--- config.mk ---
export PLATFORM = ihp-sg13g2
export DESIGN_NAME = seg_scan_mux
export DESIGN_NICKNAME = d
export VERILOG_FILES = /design/src/rtl/seg_pkg.sv /design/src/rtl/seg_scan_tick.sv /design/src/rtl/seg_scan_mux.sv
export SDC_FILE = /design/constraint.sdc
export NUM_CORES = 1
export LEC_CHECK = 0
export BUFFER_PORTS_ARGS = -buffer_cell sg13g2_buf_2
export CAP_MARGIN = 10
export CORE_AREA = 24 24 146 149
export DETAILED_ROUTE_END_ITERATION = 16
export DIE_AREA = 0 0 170 173
export GPL_TIMING_DRIVEN = 0
export REMOVE_ABC_BUFFERS = 1
export SYNTH_ARGS = -nofsm -noshare
export SYNTH_HDL_FRONTEND = slang
export SYNTH_SLANG_ARGS = --single-unit
--- constraint.sdc ---
create_clock -name clk -period 2.51 [get_ports clk]
set_input_delay 0 -clock clk [delete_from_list [all_inputs] [get_ports clk]]
set_output_delay 0 -clock clk [all_outputs]
set_load 0.005 [all_outputs]
--- src/rtl/seg_pkg.sv ---
// Shared constants for the 7-segment display path (scan mux, decoder, game logic).
package seg_pkg;

    localparam int unsigned BCD_W      = 4;
    localparam int unsigned MAX_DIGITS = 8;

    // Active-low enables: all ones means every digit is dark.
    localparam logic [MAX_DIGITS-1:0] DIG_OFF = '1;
    localparam logic                  DP_OFF  = 1'b1;

    // Non-numeric codes; the scan mux passes them through, the decoder gives them glyphs.
    localparam logic [BCD_W-1:0] CODE_DASH  = 4'd10;
    localparam logic [BCD_W-1:0] CODE_E     = 4'd11;
    localparam logic [BCD_W-1:0] CODE_H     = 4'd12;
    localparam logic [BCD_W-1:0] CODE_L     = 4'd13;
    localparam logic [BCD_W-1:0] CODE_P     = 4'd14;
    localparam logic [BCD_W-1:0] CODE_BLANK = 4'd15;

    typedef enum logic {
        BLINK_ON  = 1'b0,
        BLINK_OFF = 1'b1
    } blink_phase_e;

endpackage

--- src/rtl/seg_scan_tick.sv ---
// Slot prescaler and digit index counter for the display scan.
module seg_scan_tick #(
    parameter int unsigned N_DIGITS = 4,
    parameter int unsigned PRESCALE = 50000,
    localparam int unsigned CNT_W   = $clog2(PRESCALE),
    localparam int unsigned IDX_W   = $clog2(N_DIGITS)
) (
    input  logic             clk,
    input  logic             rst,
    output logic [IDX_W-1:0] idx,
    output logic             slot_start,
    output logic             frame_end
);

    logic [CNT_W-1:0] cnt;
    logic             slot_end;
    logic             last_idx;

    assign slot_end   = (cnt == CNT_W'(PRESCALE - 1));
    assign last_idx   = (idx == IDX_W'(N_DIGITS - 1));
    assign slot_start = (cnt == '0);
    assign frame_end  = slot_end && last_idx;

    always_ff @(posedge clk) begin
        if (rst) begin
            cnt <= '0;
            idx <= '0;
        end else if (slot_end) begin
            cnt <= '0;
            idx <= last_idx ? '0 : idx + 1'b1;
        end else begin
            cnt <= cnt + 1'b1;
        end
    end

endmodule

--- src/rtl/seg_scan_mux.sv ---
// Double-buffered N-digit scan multiplexer feeding one shared BCD-to-7-segment decoder.
// Optional blink support is compiled in when SEG_SCAN_BLINK_EN is defined.
module seg_scan_mux
    import seg_pkg::*;
#(
    parameter int unsigned N_DIGITS   = 4,
    parameter int unsigned PRESCALE   = 50000,
    parameter int unsigned BLINK_FRMS = 64
) (
    input  logic                      clk,
    input  logic                      rst,
    input  logic                      load,
    input  logic [BCD_W*N_DIGITS-1:0] digits_in,
    input  logic [N_DIGITS-1:0]       dots_in,
    input  logic [N_DIGITS-1:0]       blank_in,
`ifdef SEG_SCAN_BLINK_EN
    input  logic [N_DIGITS-1:0]       blink_in,
`endif
    output logic [BCD_W-1:0]          num,
    output logic                      dot,
    output logic [N_DIGITS-1:0]       digit_sel
);

    localparam int unsigned IDX_W = $clog2(N_DIGITS);

    if (N_DIGITS < 2 || N_DIGITS > MAX_DIGITS || PRESCALE < 2 || BLINK_FRMS < 1) begin : g_bad_params
        $error("seg_scan_mux: parameter out of range");
    end

    logic [IDX_W-1:0] idx;
    logic             slot_start;
    logic             frame_end;

    seg_scan_tick #(
        .N_DIGITS (N_DIGITS),
        .PRESCALE (PRESCALE)
    ) u_tick (
        .clk        (clk),
        .rst        (rst),
        .idx        (idx),
        .slot_start (slot_start),
        .frame_end  (frame_end)
    );

    logic [BCD_W*N_DIGITS-1:0] pend_digits, act_digits;
    logic [N_DIGITS-1:0]       pend_dots,   act_dots;
    logic [N_DIGITS-1:0]       pend_blank,  act_blank;
    logic                      pending;

    // Commit first, capture second: a load on the boundary cycle lands in the
    // pending buffer after the old contents were committed, and stays pending.
    always_ff @(posedge clk) begin
        if (rst) begin
            pend_digits <= '0;
            act_digits  <= '0;
            pend_dots   <= '0;
            act_dots    <= '0;
            pend_blank  <= '1;
            act_blank   <= '1;
            pending     <= 1'b0;
        end else begin
            if (frame_end && pending) begin
                act_digits <= pend_digits;
                act_dots   <= pend_dots;
                act_blank  <= pend_blank;
                pending    <= 1'b0;
            end
            if (load) begin
                pend_digits <= digits_in;
                pend_dots   <= dots_in;
                pend_blank  <= blank_in;
                pending     <= 1'b1;
            end
        end
    end

`ifdef SEG_SCAN_BLINK_EN
    localparam int unsigned FRM_W = (BLINK_FRMS > 1) ? $clog2(BLINK_FRMS) : 1;

    logic [N_DIGITS-1:0] pend_blink, act_blink;
    logic [FRM_W-1:0]    frm_cnt;
    blink_phase_e        phase;

    always_ff @(posedge clk) begin
        if (rst) begin
            pend_blink <= '0;
            act_blink  <= '0;
            frm_cnt    <= '0;
            phase      <= BLINK_ON;
        end else begin
            if (frame_end && pending) begin
                act_blink <= pend_blink;
            end
            if (load) begin
                pend_blink <= blink_in;
            end
            if (frame_end) begin
                if (frm_cnt == FRM_W'(BLINK_FRMS - 1)) begin
                    frm_cnt <= '0;
                    phase   <= (phase == BLINK_ON) ? BLINK_OFF : BLINK_ON;
                end else begin
                    frm_cnt <= frm_cnt + 1'b1;
                end
            end
        end
    end
`endif

    logic                dark;
    logic [N_DIGITS-1:0] sel_next;

    always_comb begin
        dark = act_blank[idx];
`ifdef SEG_SCAN_BLINK_EN
        if (phase == BLINK_OFF && act_blink[idx]) begin
            dark = 1'b1;
        end
`endif
        sel_next = DIG_OFF[N_DIGITS-1:0];
        if (!slot_start && !dark) begin
            sel_next[idx] = 1'b0;
        end
    end

    always_ff @(posedge clk) begin
        if (rst) begin
            num       <= '0;
            dot       <= DP_OFF;
            digit_sel <= DIG_OFF[N_DIGITS-1:0];
        end else begin
            num       <= act_digits[{idx, 2'b00} +: BCD_W];
            dot       <= ~act_dots[idx];
            digit_sel <= sel_next;
        end
    end

endmodule

==> flow_metrics.py, run 1 <==
metrics = {
    "cells_and_area": {
        "layout-drive-gt1-share_pct": 10.8,
        "antenna_cells_inserted": 0,
        "final_nets": 544,
        "layout.cells.most_common_list": "76 x sg13g2_dfrbpq_1, 76 x sg13g2_tiehi, 47 x sg13g2_nand2_1, 45 x sg13g2_buf_1, 43 x sg13g2_a21oi_1",
        "layout.cell_area.non_filler_mm2": 0.00827,
        "synthesis_to_finish_area_growth_pct": 26.0,
        "post-route-util_pct": 56.1,
    },
    "route": {
        "vias_per_cell": 5.44,
        "avgRoutedWirePerCell_um": 22.1,
        "drtAntennaViolNets": 0,
        "drt_iter0_drc": 193,
        "detail_route.drc_violations": 0,
        "totalWireLength_um": 11500,
        "drt-pass1-iter-count": 4,
        "via_count": 2824,
    },
    "synth": {
        "yosysWarnings": 1,
        "ys_seq_area_share_pct": 56.7,
        "yosysTopAreaCellShare_pct": 56.7,
        "dominant_combinational_cell_family_by_area_after_synthesis": "simple AND/OR/NAND/NOR gates",
        "synthSimpleGateAreaFrac_pct": 19.6,
        "yosys.area_share.xor_xnor_pct": 3.32,
        "synth.largest_area_cell": "sg13g2_dfrbpq_1",
        "synth-compound-area-share_pct": 9.20,
        "multiplexer_share_of_the_synthesized_area_pct": 5.97,
        "synthesis.instances": 349,
        "cell_types_occupying_the_most_area_after_synthesis": "sg13g2_dfrbpq_1 57%, sg13g2_a21oi_1 5.9%, sg13g2_nand2_1 5.2%",
        "synthesis.area_mm2": 0.00656,
        "syn-mean-instance-area_um2": 18.8,
        "synth.ff_latch_count": 76,
        "yosysUniqueCellTypes": 31,
    },
    "timing": {
        "fanout_violations": 1,
        "max_clk_rate_mhz": 456,
        "setup_repair_after_global_routing_missed_its_margin": "false",
        "setup_viol": 0,
        "final_worst_path_cycle_share_pct": 87.5,
        "worstMarginPinSlew_ps": 391,
        "fin_crit_ps": 2200,
        "final.setup.tns_ps": 0,
        "skew_ps": 5.00,
        "timing.final.hold_violations": 0,
        "finalMaxSlewViolations": 0,
        "slew_headroom_pct": 84.4,
    },
    "clocking": {
        "post_cts.resized_instances": 0,
        "clock-sinks": 76,
        "cts.path.max_buffers": 2,
        "cts-htree-levels": 4,
        "insertion_delay_of_the_later_clocked_pin_in_the_worst_skew_pair_ps": 340,
        "root_buffer": "sg13g2_buf_4",
        "postCtsSetupRepairBufs": 0,
        "numCtsBuffers": 17,
        "tritoncts": "done",
        "clkTransAtPathRegs_ps": 30,
    },
    "grt": {
        "grt_antenna_before_repair": 0,
        "maximum_number_of_pins_on_one_net_before_global_route_repair": 17,
        "wire_length_of_the_first_global_routing_pass_um": 18500,
        "overall_global_routing_usage_pct": 5.57,
        "grt_overflow": 0,
        "grt_pass1_vias": 2876,
    },
    "power": {
        "combPwrFrac_pct": 3.9,
        "powerDensity_mw_per_mm2": 307,
        "p_switching_mw": 0.368,
        "switching_share_pct": 14.5,
        "power.leakage_nw": 443,
        "power.share.clock_pct": 31.2,
        "seq_power_share_pct": 64.8,
        "cellInternalPower_mw": 2.18,
        "max-vdd-ir-drop_v": 0.00549,
    },
    "floorplanning": {
        "die_width_um": 170,
        "floorplan.io_pins": 36,
        "die-area_mm2": 0.0294,
        "die_y_um": 173,
        "floorplan.initialDensity_pct": 44.5,
        "num_tap_cells": 0,
        "coreArea_mm2": 0.0147,
        "placement_rows": 32,
    },
    "setup_path": {
        "criticalPathCategory": "reg -> reg",
        "start_kind": "register",
        "worst-endpoint-arrival_ps": 2410,
        "critical_path_peak_fanout": 8,
        "critPathRequiredTime_ps": 2720,
        "cp-end-kind": "register",
        "r2r.worst_path.cells": 11,
    },
    "job": {
        "drv.max_cap_violation_count": 0,
    },
    "worst_hold_path": {
        "worstHoldPathCells": 4,
        "hp-class": "in -> reg",
    },
    "placed_design": {
        "placement.cell_area_mm2": 0.00743,
        "gp_congestion": 0.479,
        "place.detailed.hpwl_um": 8520,
        "io_buffers": 35,
    },
    "status": {
        "failing_checks": "max-fanout violations",
        "outcome": "finished with violations",
    },
}
## per-stage QoR
stage,setup WS (ps),hold slack [ps],power [mW],std cells
after floorplan,815,52.7,1.70,392
final,315,28.9,2.54,519
after CTS,348,28.5,2.56,519
after detailed placement,384,178,1.74,472
after global placement,188,177,1.73,427
after global routing,191,39.8,2.62,519
## Yosys cell counts (all sizes together)
| cell type | number |
|---|---|
| o21ai | 22 |
| a21oi | 43 |
| and2 | 1 |
| nand2 | 47 |
| nand2b | 1 |
| inv | 3 |
| dfrbpq | 76 |
| nand3b | 3 |
| nor3 | 5 |
| nor2 | 19 |
| xnor2 | 10 |
| or4 | 1 |
| and4 | 3 |
| or2 | 13 |
| mux4 | 6 |
| a21o | 1 |
| nand3 | 8 |
| nor4 | 7 |
| or3 | 1 |
| nand4 | 26 |
| mux2 | 9 |
| nor2b | 5 |
| buf | 32 |
| tiehi | 1 |
| and3 | 1 |
| xor2 | 5 |
## power groups by stage
stage	registers [mW]	clock network, mW	logic [mW]
6_report	1.65	0.795	0.0997
5_1_grt	1.65	0.858	0.112
4_1_cts	1.65	0.817	0.0987
3_5_place_dp	1.67	0	0.0739
3_3_place_gp	1.66	0	0.0659
2_1_floorplan	1.66	0	0.0355
## logic make-up after synthesis
logic type,Yosys count
buffers and inverters,35
flip-flops,76
other,1
multiplexers,15
AND/OR/NAND/NOR,141
XOR/XNOR,15
AO/OA/AOI/OAI,66
## worst max-delay path, cell delays in order (launching register included)
cell             delay (ps)
sg13g2_dfrbpq_1         170
sg13g2_buf_1            180
sg13g2_buf_1            290
sg13g2_buf_1            210
sg13g2_and3_1           140
sg13g2_buf_1            130
sg13g2_buf_1            220
sg13g2_nand3_1          140
sg13g2_buf_1            180
sg13g2_buf_1            190
sg13g2_o21ai_1          140
sg13g2_a21oi_1           90
## routing by layer
metal | vias up | share of wire (%) | wire length (µm) | track usage [%]
Metal3 | 41 | 41 | 4720 | 8.53
Metal5 | - | 0 | 0 | 0
Metal1 | 1553 | - | - | -
Metal2 | 1230 | 57 | 6550 | 14.2
Metal4 | 0 | 1.9 | 214 | 0.105
## area by class of cell
cell class / instances / area [µm²]
Fill cell: 823 / 6480
Sequential cell: 76 / 3720
Inverter: 3 / 16.3
Clock inverter: 4 / 21.8
Tie cell: 76 / 552
Multi-Input combinational cell: 237 / 2500
Clock buffer: 17 / 392
Timing Repair Buffer: 106 / 1070
## worst paths after layout
check                 start             end  slack, ps
min                    load  pend_digits[7]         30
max           u_tick.idx[0]   act_digits[2]        310
min reg2reg  pend_digits[3]  pend_digits[3]        300
max reg2reg   u_tick.idx[0]   act_digits[2]        310
## flip-flops by register name, summed over array words and instances (netlist names)
register and count:
act_digits 16, pend_digits 16, u_tick.cnt 16, act_blank 4, act_dots 4, digit_sel 4
num 4, pend_blank 4, pend_dots 4, u_tick.idx 2, dot 1, pending 1
## repair_timing
item | CTS | global route
endpoints found under the setup margin | 0 | 0
hold buffers | 26 | 0
hold endpoints to repair | 27 | 0
(Power assumes the default switching activity.)
==> run 2, diff against run 1 <==
--- a/config.mk
+++ b/config.mk
@@ -7,11 +7,13 @@
 export LEC_CHECK = 0
 export BUFFER_PORTS_ARGS = -buffer_cell sg13g2_buf_2
 export CAP_MARGIN = 10
-export CORE_AREA = 24 24 146 149
+export CORE_AREA = 24 24 138 141
 export DETAILED_ROUTE_END_ITERATION = 16
-export DIE_AREA = 0 0 170 173
+export DIE_AREA = 0 0 162 165
 export GPL_TIMING_DRIVEN = 0
+export PLACE_DENSITY = 0.7
 export REMOVE_ABC_BUFFERS = 1
 export SYNTH_ARGS = -nofsm -noshare
 export SYNTH_HDL_FRONTEND = slang
+export SYNTH_HIERARCHICAL = 1
 export SYNTH_SLANG_ARGS = --single-unit
==> run 2 against run 1 <==
Compared with the run above: the flow still finishes with violations (max-fanout violations); global-route usage down 0.37 points; first-iteration DRC count down 39%; sequential power about the same; count of clock-buffer cells in the layout unchanged; core utilization up 5.5 points; clock power about the same.
==> flow_metrics.py, run 2 <==
metrics = {
    "status": {
        "outcome": "finished with violations",
        "failing_checks": "max-fanout violations",
    },
    "cells_and_area": {
        "final_nets": 524,
        "layout-drive-gt1-share_pct": 11.0,
        "antenna_cells_inserted": 0,
        "layout.cells.most_common_list": "76 x sg13g2_dfrbpq_1, 76 x sg13g2_tiehi, 67 x sg13g2_nand2_1, 43 x sg13g2_a21oi_1, 35 x sg13g2_buf_2",
        "instances_no_fill": 499,
        "synthesis_to_finish_area_growth_pct": 26.4,
        "reg.largest.list": "act_digits (16), pend_digits (16), u_tick/cnt (16)",
    },
    "timing": {
        "skew_ps": 2.07,
        "fin_crit_ps": 1800,
        "worstMarginPinSlew_ps": 366,
        "setup_repair_after_global_routing_missed_its_margin": "false",
        "setup_viol": 0,
        "max_clk_rate_mhz": 554,
        "final_worst_path_cycle_share_pct": 71.9,
        "fanout_violations": 1,
        "final.setup.tns_ps": 0,
        "timing.final.hold_violations": 0,
        "finalMaxSlewViolations": 0,
        "slew_headroom_pct": 85.4,
    },
    "clocking": {
        "insertion_delay_of_the_later_clocked_pin_in_the_worst_skew_pair_ps": 330,
        "cts.path.max_buffers": 2,
        "post_cts.resized_instances": 0,
        "tritoncts": "done",
        "clkTransAtPathRegs_ps": 30,
        "cts-htree-levels": 4,
        "clock-sinks": 76,
        "numCtsBuffers": 17,
        "root_buffer": "sg13g2_buf_4",
    },
    "route": {
        "drt_iter0_drc": 117,
        "vias_per_cell": 5.09,
        "via_count": 2540,
        "drt-pass1-iter-count": 4,
        "drtAntennaViolNets": 0,
        "totalWireLength_um": 9420,
        "detail_route.drc_violations": 0,
        "avgRoutedWirePerCell_um": 18.9,
    },
    "power": {
        "power.leakage_nw": 354,
        "max-vdd-ir-drop_v": 0.00957,
        "powerDensity_mw_per_mm2": 320,
    },
    "setup_path": {
        "cell_occurring_most_often_along_the_worst_timing_path": "sg13g2_buf_1",
        "criticalPathCategory": "reg -> reg",
        "worst-endpoint-arrival_ps": 2020,
        "worst_path_max_delay_cell": "sg13g2_nand4_1",
        "timing.critical_path.slowest_cell_delay_ps": 250,
        "critical_path_peak_fanout": 5,
        "start_kind": "register",
        "cp-end-kind": "register",
        "critPathRequiredTime_ps": 2730,
        "ordered_list_of_cells_on_the_worst_path": "nor4_2 -> nand4_1 -> nor2_1 -> and3_1 -> and2_2 -> buf_1 -> buf_1 -> mux2_1 -> or2_1",
    },
    "worst_hold_path": {
        "hp-class": "in -> reg",
    },
    "synth": {
        "synth-compound-area-share_pct": 6.70,
        "dominant_combinational_cell_family_by_area_after_synthesis": "simple AND/OR/NAND/NOR gates",
        "synthesis.area_mm2": 0.00629,
        "yosysTopAreaCellShare_pct": 59.2,
        "synthSimpleGateAreaFrac_pct": 20.4,
        "cell_types_occupying_the_most_area_after_synthesis": "sg13g2_dfrbpq_1 59%, sg13g2_nand2_1 7.7%, sg13g2_a21oi_1 6.2%",
        "ys_seq_area_share_pct": 59.2,
        "synth_most_common_cell": "sg13g2_dfrbpq_1",
        "synth.largest_area_cell": "sg13g2_dfrbpq_1",
        "dominantRegCellSynth": "sg13g2_dfrbpq_1",
        "yosys.area_share.xor_xnor_pct": 3.23,
        "syn-mean-instance-area_um2": 18.9,
        "synthesis.instances": 333,
        "synthTopCellsByCount": "76 x sg13g2_dfrbpq_1, 67 x sg13g2_nand2_1, 43 x sg13g2_a21oi_1",
        "multiplexer_share_of_the_synthesized_area_pct": 5.63,
        "yosysWarnings": 4,
        "yosysUniqueCellTypes": 29,
        "synth.ff_latch_count": 76,
    },
    "floorplanning": {
        "die_y_um": 165,
        "coreArea_mm2": 0.0129,
        "placement_rows": 30,
        "num_tap_cells": 0,
        "die_width_um": 162,
        "floorplan.io_pins": 36,
        "die-area_mm2": 0.0267,
        "floorplan.initialDensity_pct": 48.7,
    },
    "grt": {
        "wire_length_of_the_first_global_routing_pass_um": 15600,
        "grt_antenna_before_repair": 0,
        "maximum_number_of_pins_on_one_net_before_global_route_repair": 17,
        "grt_overflow": 0,
        "grt_pass1_vias": 2633,
        "overall_global_routing_usage_pct": 5.20,
    },
    "placed_design": {
        "place.detailed.hpwl_um": 7010,
        "numPlacedInstances": 453,
        "io_buffers": 35,
        "gp_congestion": 0.472,
    },
    "job": {
        "drv.max_cap_violation_count": 0,
    },
}
[run 2: power by group]
| group | internal, mW | total (mW) | switching [mW] |
|---|---|---|---|
| Combinational | 0.0544 | 0.102 | 0.0474 |
| Clock | 0.485 | 0.795 | 0.310 |
| Sequential | 1.64 | 1.65 | 0.0103 |
[run 2: worst paths after layout]
kind / start / to / slack [ps] / depth (start not counted)
setup reg to reg: u_tick/cnt[11] / act_blank[1] / 710 / 9
hold reg to reg: pend_digits[0] / act_digits[0] / 290 / 2
hold / removal: load / pend_dots[3] / 3 / 4
setup / recovery: u_tick/cnt[11] / act_blank[1] / 710 / 9
[run 2: timing repair]
action / in CTS / in global routing
setup buffers: 0 / 0
hold endpoints to repair: 25 / 0
hold buffers: 25 / 0
setup endpoints to repair: 0 / 0
[run 2: kinds of logic after synthesis]
group	count (synthesis)
multiplexers	14
other	2
AO/OA/AOI/OAI	46
flip-flops	76
XOR/XNOR	14
buffers and inverters	28
AND/OR/NAND/NOR	153
[run 2: final cells by class]
cell class,count,area [µm²]
fillers,653,4960
inverters,7,38.1
clock buffers,17,392
flip-flops and latches,76,3720
multi-input cells,227,2260
repair buffers,92,958
tie cells,76,552
clock inverters,4,21.8
[run 2: critical path: cells and delay by family (launching register included)]
family                 cells  cell delay (ps)
buffers and inverters      2              270
DFF                        1              220
muxes                      1              180
and+or+nand+nor            6              990
[run 2: per-layer routing]
layer | vias up | wire, µm | track usage (%)
Metal1 | 1423 | - | -
Metal2 | 1087 | 5670 | 14.4
Metal5 | - | 0 | 0
Metal4 | 0 | 95 | 0
Metal3 | 30 | 3650 | 7.34
[run 2: stage by stage]
stage	total power, mW	util (%)	instance area (µm²)	hold WS [ps]	worst slack, ps
after floorplan	1.70	-	6570	52.7	1020
after global placement	1.73	53.4	6890	175	706
after detailed placement	1.74	55.2	7120	180	731
after CTS	2.57	61.6	7950	1.39	701
after global routing	2.63	61.6	7950	21.3	576
final	2.55	61.6	7950	3.23	706
==> run 3, diff against run 2 <==
--- a/config.mk
+++ b/config.mk
@@ -5,13 +5,14 @@
 export SDC_FILE = /design/constraint.sdc
 export NUM_CORES = 1
 export LEC_CHECK = 0
+export ABC_AREA = 1
 export BUFFER_PORTS_ARGS = -buffer_cell sg13g2_buf_2
 export CAP_MARGIN = 10
-export CORE_AREA = 24 24 138 141
+export CORE_AREA = 24 24 137 140
 export DETAILED_ROUTE_END_ITERATION = 16
-export DIE_AREA = 0 0 162 165
+export DIE_AREA = 0 0 161 164
 export GPL_TIMING_DRIVEN = 0
-export PLACE_DENSITY = 0.7
+export PLACE_DENSITY = 0.71
 export REMOVE_ABC_BUFFERS = 1
 export SYNTH_ARGS = -nofsm -noshare
 export SYNTH_HDL_FRONTEND = slang
==> constraint.sdc (replaced) <==
create_clock -name clk -period 1.8 [get_ports clk]
set_input_delay 0 -clock clk [delete_from_list [all_inputs] [get_ports clk]]
set_output_delay 0 -clock clk [all_outputs]
set_load 0.005 [all_outputs]
==> run 3 against run 2 <==
Compared with the run above: the run still ends with max-fanout violations unresolved; worst hold slack better by 220 ps; sequential power is 39% higher; sequential cell count stayed put; count of clock-buffer cells in the layout stayed put; setup slack worse by 470 ps; first-iteration DRC count is 15% higher; critical path depth is 5 higher; clock skew is 2.5 ps higher; wire length is 9.9% higher; critical endpoint is now act_digits[9]; largest power group unchanged.
==> flow_metrics.py, run 3 <==
metrics = {
    "grt": {
        "overall_global_routing_usage_pct": 5.70,
        "grt_antenna_before_repair": 0,
        "grt_pass1_vias": 2754,
        "wire_length_of_the_first_global_routing_pass_um": 17000,
        "maximum_number_of_pins_on_one_net_before_global_route_repair": 17,
        "grt_overflow": 0,
    },
    "setup_path": {
        "cp-end-kind": "register",
        "criticalPathCategory": "reg -> reg",
        "gate_family_responsible_for_the_most_delay_along_the_worst_path": "simple AND/OR/NAND/NOR gates",
        "worst-path-buf-inv": 6,
        "worst-endpoint-arrival_ps": 1770,
        "worst_path_max_delay_cell": "sg13g2_dfrbpq_1",
        "cp_launch_point": "u_tick/cnt[7]",
        "start_kind": "register",
        "r2r.worst_path.cells": 14,
        "reg2reg_slack_ps": 230,
        "reg2reg_from": "u_tick/cnt[7]",
        "timing.critical_path.slowest_cell_delay_ps": 200,
        "critical_path_peak_fanout": 8,
        "critPathRequiredTime_ps": 2000,
        "ordered_list_of_cells_on_the_worst_path": "inv_1 -> nand4_1 -> nor3_1 -> nand3_1 -> inv_1 -> nand2_1 -> nor2b_2 -> nand2_2 -> inv_8 -> buf_8 -> buf_4 -> buf_4 -> o21ai_1 -> a21oi_1",
        "r2r_end": "act_digits[9]",
    },
    "timing": {
        "finalMaxSlewViolations": 0,
        "max_clk_rate_mhz": 638,
        "skew_ps": 4.55,
        "setup_repair_after_global_routing_missed_its_margin": "false",
        "setup_viol": 0,
        "fanout_violations": 1,
        "fin_crit_ps": 1570,
        "slew_headroom_pct": 88.6,
        "timing.final.hold_violations": 0,
        "worstMarginPinSlew_ps": 285,
        "final_worst_path_cycle_share_pct": 87.1,
        "worst_slack_ps": 233,
    },
    "status": {
        "outcome": "finished with violations",
        "failing_checks": "max-fanout violations",
    },
    "route": {
        "maxUsedRoutingLayer": "Metal4",
        "drt-pass1-iter-count": 4,
        "drt_iter0_drc": 135,
        "totalWireLength_um": 10400,
        "via_count": 2784,
        "wl_metal2_um": 5940,
        "metal3_wirelength_um": 4080,
        "avgRoutedWirePerCell_um": 19.3,
        "detail_route.drc_violations": 0,
        "drtAntennaViolNets": 0,
        "vias_per_cell": 5.18,
        "detailroute.wirelength.metal4_um": 330,
    },
    "floorplanning": {
        "die_y_um": 164,
        "coreArea_mm2": 0.0128,
        "num_tap_cells": 0,
        "floorplan.initialDensity_pct": 48.5,
        "floorplan.io_pins": 36,
        "placement_rows": 30,
        "die-area_mm2": 0.0264,
        "die_width_um": 161,
    },
    "clocking": {
        "cts.path.max_buffers": 2,
        "numCtsBuffers": 17,
        "insertion_delay_of_the_later_clocked_pin_in_the_worst_skew_pair_ps": 330,
        "clkTransAtPathRegs_ps": 30,
        "root_buffer": "sg13g2_buf_4",
        "tritoncts": "done",
        "cts-htree-levels": 4,
        "clock-sinks": 76,
    },
    "power": {
        "powerDensity_mw_per_mm2": 447,
        "power.leakage_nw": 347,
        "max-vdd-ir-drop_v": 0.00508,
    },
    "cells_and_area": {
        "layout-drive-gt1-share_pct": 13.2,
        "antenna_cells_inserted": 0,
        "layout.cells.most_common_list": "76 x sg13g2_dfrbpq_1, 76 x sg13g2_tiehi, 52 x sg13g2_inv_1, 49 x sg13g2_o21ai_1, 49 x sg13g2_a21oi_1",
        "synthesis_to_finish_area_growth_pct": 27.9,
        "post-route-util_pct": 62.1,
        "reg.largest.list": "act_digits (16), pend_digits (16), u_tick/cnt (16)",
        "fill_cells": 658,
        "final_nets": 562,
    },
    "placed_design": {
        "place.detailed.hpwl_um": 7620,
        "io_buffers": 35,
        "place_ws_ps": -284,
        "gp_congestion": 0.479,
    },
    "worst_hold_path": {
        "min_to": "pend_dots[3]",
        "hp-start": "dots_in[3]",
        "hp-class": "in -> reg",
        "worstHoldPathCells": 4,
    },
    "synth": {
        "syn-mean-instance-area_um2": 17.0,
        "synth.ff_latch_count": 76,
        "ys_seq_area_share_pct": 60.0,
        "synthTopCellsByCount": "76 x sg13g2_dfrbpq_1, 49 x sg13g2_a21oi_1, 49 x sg13g2_o21ai_1",
        "synth_most_common_cell": "sg13g2_dfrbpq_1",
        "synthesis.instances": 366,
        "cell_types_occupying_the_most_area_after_synthesis": "sg13g2_dfrbpq_1 60%, sg13g2_a21oi_1 7.2%, sg13g2_o21ai_1 7.2%",
        "yosysUniqueCellTypes": 25,
        "dominantRegCellSynth": "sg13g2_dfrbpq_1",
        "synth.largest_area_cell": "sg13g2_dfrbpq_1",
        "synthesis.area_mm2": 0.00621,
        "yosysTopAreaCellShare_pct": 60.0,
        "yosysWarnings": 4,
    },
    "job": {
        "drv.max_cap_violation_count": 0,
    },
}
[run 3: metrics by stage]
step                      power [mW]  setup TNS, ps  hold slack [ps]  instance area [µm²]  std cells
after floorplan                 2.38              0             55.9                 6490        423
after global placement          2.42              0              173                 6810        458
after detailed placement        2.43          -1810              160                 7030        488
after CTS                       3.58              0              208                 7910        537
after global routing            3.67              0              227                 7940        537
final                           3.55              0              227                 7940        537
[run 3: timing repair]
item,4_1_cts,5_1_grt
gates resized for setup,7,5
hold buffers,27,0
pin swaps,1,1
setup buffers,1,1
endpoints found under the setup margin,16,17
endpoints found under the hold margin,26,0
[run 3: worst max-delay path by stage]
stage,slack (ps),end,depth (start not counted)
finish,230,act_digits[9],14
global route,100,act_digits[13],14
CTS,3,act_digits[14],14
detailed placement,-280,act_digits[9],13
global placement,340,act_digits[5],9
floorplan,510,u_tick/cnt[15],9
[run 3: cells by family after synthesis]
logic type | count (synthesis) | synth area share (%)
and+or+nand+nor | 122 | 16.7
AOI/OAI and AO/OA | 98 | 14.3
DFF | 76 | 60.0
buffers and inverters | 68 | 8.83
other | 2 | 0.234
[run 3: area by class of cell]
type                    count  area (µm²)  area share (%)
repair buffers             93        1020            12.9
clock buffers              17         392            4.93
tie cells                  76         552            6.94
multi-input cells         220        1940            24.4
clock inverters             4        21.8           0.274
inverters                  51         294            3.70
flip-flops and latches     76        3720            46.9
[run 3: routing by layer]
layer	GRT usage (%)	up-vias
Metal1	-	1530
Metal2	15.7	1186
Metal3	8.11	68
Metal4	0	0
Metal5	0	-
[run 3: tightest hold or removal path: cells and delay by family]
family          cells  cell delay (ps)
compound gates      1               50
buf+inv             3              460
[run 3: power breakdown]
| group | total [mW] | switching [mW] | internal (mW) |
|---|---|---|---|
| combinational | 0.152 | 0.0818 | 0.0697 |
| sequential | 2.30 | 0.00989 | 2.29 |
| clock | 1.10 | 0.425 | 0.675 |
| total | 3.55 | 0.517 | 3.04 |
